$ cat config.mk
export PLATFORM = asap7
export DESIGN_NAME = vga_scanout_fsm
export DESIGN_NICKNAME = d
export VERILOG_FILES = /design/src/rtl/vga_scanout_fsm.sv
export SDC_FILE = /design/constraint.sdc
export NUM_CORES = 1
export LEC_CHECK = 0
export ABC_AREA = 1
export BUFFER_PORTS_ARGS = -buffer_cell BUFx4_ASAP7_75t_R
export CORE_MARGIN = 1
export CORE_UTILIZATION = 45
export CORNER = TC
export CTS_CLUSTER_DIAMETER = 20
export DETAILED_ROUTE_END_ITERATION = 10
export PLACE_DENSITY = 0.76
export SLEW_MARGIN = 20
export SYNTH_ARGS = -nofsm -noshare
export SYNTH_HDL_FRONTEND = slang
export SYNTH_SLANG_ARGS = --single-unit
$ cat constraint.sdc
# times in ps, capacitances in fF
create_clock -name clk -period 280 [get_ports clk]
set_clock_uncertainty 20 [all_clocks]
set_input_delay 56 -clock clk [delete_from_list [all_inputs] [get_ports clk]]
set_output_delay 56 -clock clk [all_outputs]
set_load 2 [all_outputs]
$ cat src/rtl/vga_scanout_fsm.sv
// VGA 640x480 scanout of a 256x240 frame buffer, pixel-doubled into a centred 512x480 window.
// Owns the vga_done handshake that hands frame-buffer write ownership to the PPU.
module vga_scanout_fsm #(
  parameter int          CLK_DIV    = 2,
  parameter int          H_ACTIVE   = 640,
  parameter int          H_FP       = 16,
  parameter int          H_SYNC     = 96,
  parameter int          H_BP       = 48,
  parameter int          V_ACTIVE   = 480,
  parameter int          V_FP       = 10,
  parameter int          V_SYNC     = 2,
  parameter int          V_BP       = 33,
  parameter int          X_OFFSET   = 64,
  parameter logic [5:0]  BORDER_IDX = 6'h0F
) (
  input  logic        clk,
  input  logic        rst,
  output logic [15:0] fb_addr,
  output logic        fb_rd_en,
  input  logic [7:0]  fb_rd_data,
  output logic        vga_done,
  output logic        vga_hsync,
  output logic        vga_vsync,
  output logic        vga_blank,
  output logic [5:0]  vga_color_idx,
  output logic        frame_start
);

  localparam int H_TOTAL = H_ACTIVE + H_FP + H_SYNC + H_BP;
  localparam int V_TOTAL = V_ACTIVE + V_FP + V_SYNC + V_BP;
  localparam int TW      = $clog2(CLK_DIV);

  typedef enum logic {ST_DONE, ST_SCAN} state_t;

  state_t        state_q, state_d;
  logic [TW-1:0] tick_q, tick_d;
  logic [9:0]    h_q, h_d, v_q, v_d;
  logic [15:0]   fb_addr_q, fb_addr_d;
  logic          fb_rd_en_q, fb_rd_en_d;
  logic          rd_dly_q, rd_dly_d;
  logic [5:0]    pix_q, pix_d;
  logic          p_win_q, p_win_d, p_act_q, p_act_d, p_hs_q, p_hs_d, p_vs_q, p_vs_d;
  logic          hsync_q, hsync_d, vsync_q, vsync_d, blank_q, blank_d;
  logic [5:0]    color_q, color_d;
  logic          frame_start_q, frame_start_d;

  logic       tick, active, window, hs_raw, vs_raw, h_last, v_last;
  logic [9:0] col_diff;
  logic [5:0] pix_now;
  logic       unused_bits;

  always_comb begin
    tick     = (tick_q == TW'(CLK_DIV - 1));
    active   = (h_q < 10'(H_ACTIVE)) && (v_q < 10'(V_ACTIVE));
    window   = active && (h_q >= 10'(X_OFFSET)) && (h_q < 10'(X_OFFSET + 512));
    col_diff = h_q - 10'(X_OFFSET);
    hs_raw   = !((h_q >= 10'(H_ACTIVE + H_FP)) && (h_q < 10'(H_ACTIVE + H_FP + H_SYNC)));
    vs_raw   = !((v_q >= 10'(V_ACTIVE + V_FP)) && (v_q < 10'(V_ACTIVE + V_FP + V_SYNC)));
    h_last   = (h_q == 10'(H_TOTAL - 1));
    v_last   = (v_q == 10'(V_TOTAL - 1));
    // Read data lands one clk after the strobe; hold it until the next tick consumes it.
    pix_now  = rd_dly_q ? fb_rd_data[5:0] : pix_q;

    state_d       = state_q;
    tick_d        = tick ? '0 : tick_q + TW'(1);
    h_d           = h_q;
    v_d           = v_q;
    fb_addr_d     = fb_addr_q;
    fb_rd_en_d    = 1'b0;
    rd_dly_d      = fb_rd_en_q;
    pix_d         = pix_now;
    p_win_d       = p_win_q;
    p_act_d       = p_act_q;
    p_hs_d        = p_hs_q;
    p_vs_d        = p_vs_q;
    hsync_d       = hsync_q;
    vsync_d       = vsync_q;
    blank_d       = blank_q;
    color_d       = color_q;
    frame_start_d = 1'b0;

    if (tick) begin
      h_d = h_last ? 10'd0 : h_q + 10'd1;
      if (h_last) v_d = v_last ? 10'd0 : v_q + 10'd1;

      fb_rd_en_d = window;
      if (window) fb_addr_d = {v_q[8:1], col_diff[8:1]};

      p_win_d = window;
      p_act_d = active;
      p_hs_d  = hs_raw;
      p_vs_d  = vs_raw;

      hsync_d = p_hs_q;
      vsync_d = p_vs_q;
      blank_d = !p_act_q;
      color_d = p_win_q ? pix_now : (p_act_q ? BORDER_IDX : 6'd0);

      // The wrap tick that produces h=0,v=0 hands the buffer back to scanout.
      if (h_last && v_last) begin
        state_d       = ST_SCAN;
        frame_start_d = 1'b1;
      end else if ((v_q == 10'(V_ACTIVE - 1)) && (h_q == 10'(X_OFFSET + 512))) begin
        state_d = ST_DONE;
      end
    end
  end

  always_ff @(posedge clk or negedge rst) begin
    if (!rst) begin
      state_q       <= ST_DONE;
      tick_q        <= '0;
      h_q           <= 10'd0;
      v_q           <= 10'(V_ACTIVE);
      fb_addr_q     <= 16'd0;
      fb_rd_en_q    <= 1'b0;
      rd_dly_q      <= 1'b0;
      pix_q         <= 6'd0;
      p_win_q       <= 1'b0;
      p_act_q       <= 1'b0;
      p_hs_q        <= 1'b1;
      p_vs_q        <= 1'b1;
      hsync_q       <= 1'b1;
      vsync_q       <= 1'b1;
      blank_q       <= 1'b1;
      color_q       <= 6'd0;
      frame_start_q <= 1'b0;
    end else begin
      state_q       <= state_d;
      tick_q        <= tick_d;
      h_q           <= h_d;
      v_q           <= v_d;
      fb_addr_q     <= fb_addr_d;
      fb_rd_en_q    <= fb_rd_en_d;
      rd_dly_q      <= rd_dly_d;
      pix_q         <= pix_d;
      p_win_q       <= p_win_d;
      p_act_q       <= p_act_d;
      p_hs_q        <= p_hs_d;
      p_vs_q        <= p_vs_d;
      hsync_q       <= hsync_d;
      vsync_q       <= vsync_d;
      blank_q       <= blank_d;
      color_q       <= color_d;
      frame_start_q <= frame_start_d;
    end
  end

  assign unused_bits   = ^{fb_rd_data[7:6], col_diff[9], col_diff[0]};
  assign vga_done      = (state_q == ST_DONE);
  assign fb_addr       = fb_addr_q;
  assign fb_rd_en      = fb_rd_en_q;
  assign vga_hsync     = hsync_q;
  assign vga_vsync     = vsync_q;
  assign vga_blank     = blank_q;
  assign vga_color_idx = color_q;
  assign frame_start   = frame_start_q;

endmodule

==> qor.yml <==
crit_cells: 6
critPathKind: "register to register"
worst_ep_arrival_time_ps: 303
grt.overflow.total: 0
clkSlewWorstSetupHoldPaths_ps: 31
min_period_ps: 277
p_total_uw: 350
crit_slowest_cell: "DFFASRHQNx1"
slew_headroom: 0.640
cp_max_fo: 5
clock.fmax_mhz: 3610
grt_pass1_vias: 2930
clk_latency_ps: 63
top_level_ports: 38
drtPass1Iterations: 4
synth_top_area_share: 0.483
die-area_um2: 150
stdcell_area_um2: 60.3
r2r_setup_slack_ps: 3
synth_largest_area_cell: "DFFASRHQNx1"
nets: 468
num_rows: 37
setup_viol: 0
critPathRequiredTime_ps: 306
reg2regPathDepth: 6
power-per-cell-area_nw_per_um2: 5810
max_stage_delay_ps: 76
cp_cell_sequence: "NOR3x1 -> BUFx3 -> NAND3x1 -> NOR2x1 -> NAND2x1 -> AND2x2"
hold_violations: 0
numCtsBuffers: 9
ctsLongestPathBuffers: 2
hold_path_class: "input pin to asynchronous set/reset pin"
ant_nets: 0
yosys_warnings: 1
routed-wl-m3_um: 427
drtIter0Drc: 76
drt_wl_total_um: 825
r2r_start: "h_q[0]"
synthDistinctLibCells: 32
synth-seq-area-share: 0.483
grt_pass1_wl_um: 1370
tritoncts: "built"
rsz0062_at_grt: "true"
wl_m4_um: 62
p_leak_uw: 0.0538
synth_seq_cells: 60
final-max-slew-violation-count: 0
insertedDiodeCount: 0
synth_area_leaders: "DFFASRHQNx1 48%, OAI21x1 11%, NAND2x1 6.5%"
die_h_um: 12.2
synth_area_um2: 47.1
start_kind: "register"
reg2reg_to: "v_q[4]"
cp-startpoint: "h_q[0]"
vias: 3139
place_congestion: 0.554
syn_to_final_growth_pct: 27.8
drc_errors: 0
final_cell_mix: "60 x DFFASRHQNx1, 60 x TIEHIx1, 45 x INVx1, 43 x OAI21x1, 40 x BUFx3"
dpl.hpwl_um: 633
numPortBuffers: 35
synth_cells: 317
die_x_um: 12.2
drv_cap: 0
drive_gt1_frac: 0.310
wl_m2_um: 305
grt_usage: 0.0724
cts.sinks: 60
core-area_um2: 102
tightest_slew_ps: 115
cp-endpoint: "v_q[4]"
htreeDepth: 3
period_share: 0.989
end_kind: "register"
syn_area_per_cell_um2: 0.149
path_delay_family: "simple AND/OR/NAND/NOR gates"
status: "finished clean"
ir_worst_vdd_mv: 3.58
initial_core_util: 0.462
wl_per_cell_um: 1.54
root_buffer: "BUFx2"
crit_buf_inv: 1
dpl_cell_area_um2: 57.1
viasPerCell: 5.86
grt_max_degree: 43
fin_hold_ws_ps: 16.5
## per-stage QoR
step	setup TNS, ps	util	setup WS, ps	cells
floorplan	-45.3	-	-7.98	376
global placement	0	0.560	9.52	503
detailed placement	0	0.560	6.30	503
CTS	0	0.582	0.260	527
global route	-5.41	0.591	-4.64	536
finish	0	0.591	3.20	536
## worst min path at each step
stage,endpoint,slack (ps)
floorplan,p_hs_q,9
finish,fb_addr[9],17
CTS,fb_addr[9],2
global placement,rd_dly_q,30
global route,pix_q[5],10
detailed placement,rd_dly_q,30
## worst reg2reg max path: stages, from the launching register on
cell and delay (ps):
DFFASRHQNx1 76, NOR3x1 30, BUFx3 29, NAND3x1 19
NOR2x1 35, NAND2x1 27, AND2x2 23
## synth_stat cells (all sizes together)
library cell / n
AO221: 4
AND2: 11
NAND2: 37
TIEHI: 1
AND3: 7
OR4: 1
AOI21: 5
INV: 50
AO21: 7
OA21: 8
NAND3: 7
XOR2: 9
OAI21: 43
XNOR2: 1
OR2: 1
NOR2: 34
OR3: 3
AOI22: 1
DFFASRHQN: 60
BUF: 17
AND4: 4
AO22: 2
NOR3: 4
## cells by family (layout without fill, tap and decap cells)
logic type,after synthesis,in the layout,synth area share
AOI/OAI and AO/OA,70,70,0.170
xor gates and xnor gates,10,10,0.0340
buffers and inverters,67,153,0.0838
DFF,60,60,0.483
other,1,60,0.000928
and+or+nand+nor,109,109,0.229
## final cells by class
cell class | count | area (µm²)
clock buffer | 13 | 1.44
clock inverter | 2 | 0.160
fill | 541 | 41.7
inverter | 50 | 2.29
multi-input combinational | 189 | 20.5
sequential | 60 | 22.7
tap | 74 | 2.16
tie | 60 | 2.62
timing repair buffer | 88 | 8.38
## flip-flops by register name, indices dropped and copies added (netlist names)
| register | count |
|---|---|
| p_hs_q | 1 |
| state_q | 1 |
| fb_rd_en | 1 |
| vga_color_idx | 6 |
| p_win_q | 1 |
| tick | 1 |
| v_q | 10 |
| vga_hsync | 1 |
| p_vs_q | 1 |
| vga_blank | 1 |
| frame_start | 1 |
| p_act_q | 1 |
| vga_vsync | 1 |
| h_q | 10 |
| pix_q | 6 |
| fb_addr | 16 |
| rd_dly_q | 1 |
## power by group
part	switching, µW	total, µW	internal, µW
clock	91.7	183	91.6
combinational	11.6	15.9	4.23
sequential	0	151	151
## what timing repair did
item | in CTS | in global routing
setup endpoints to repair | 2 | 6
hold buffers | 7 | 1
gates cloned | 0 | 0
hold endpoints to repair | 37 | 3
setup buffers | 2 | 8
resized for setup | 0 | 1
## routing by layer
layer / vias up / GRT usage / share of wire
M1: 1218 / - / -
M2: 1740 / 0.159 / 0.37
M3: 149 / 0.145 / 0.52
M4: 32 / 0.0235 / 0.075
M5: 0 / 0.0276 / 0.035
M6: 0 / 0 / 0
M7: - / 0 / 0
Power figures use the tool's default switching activity.
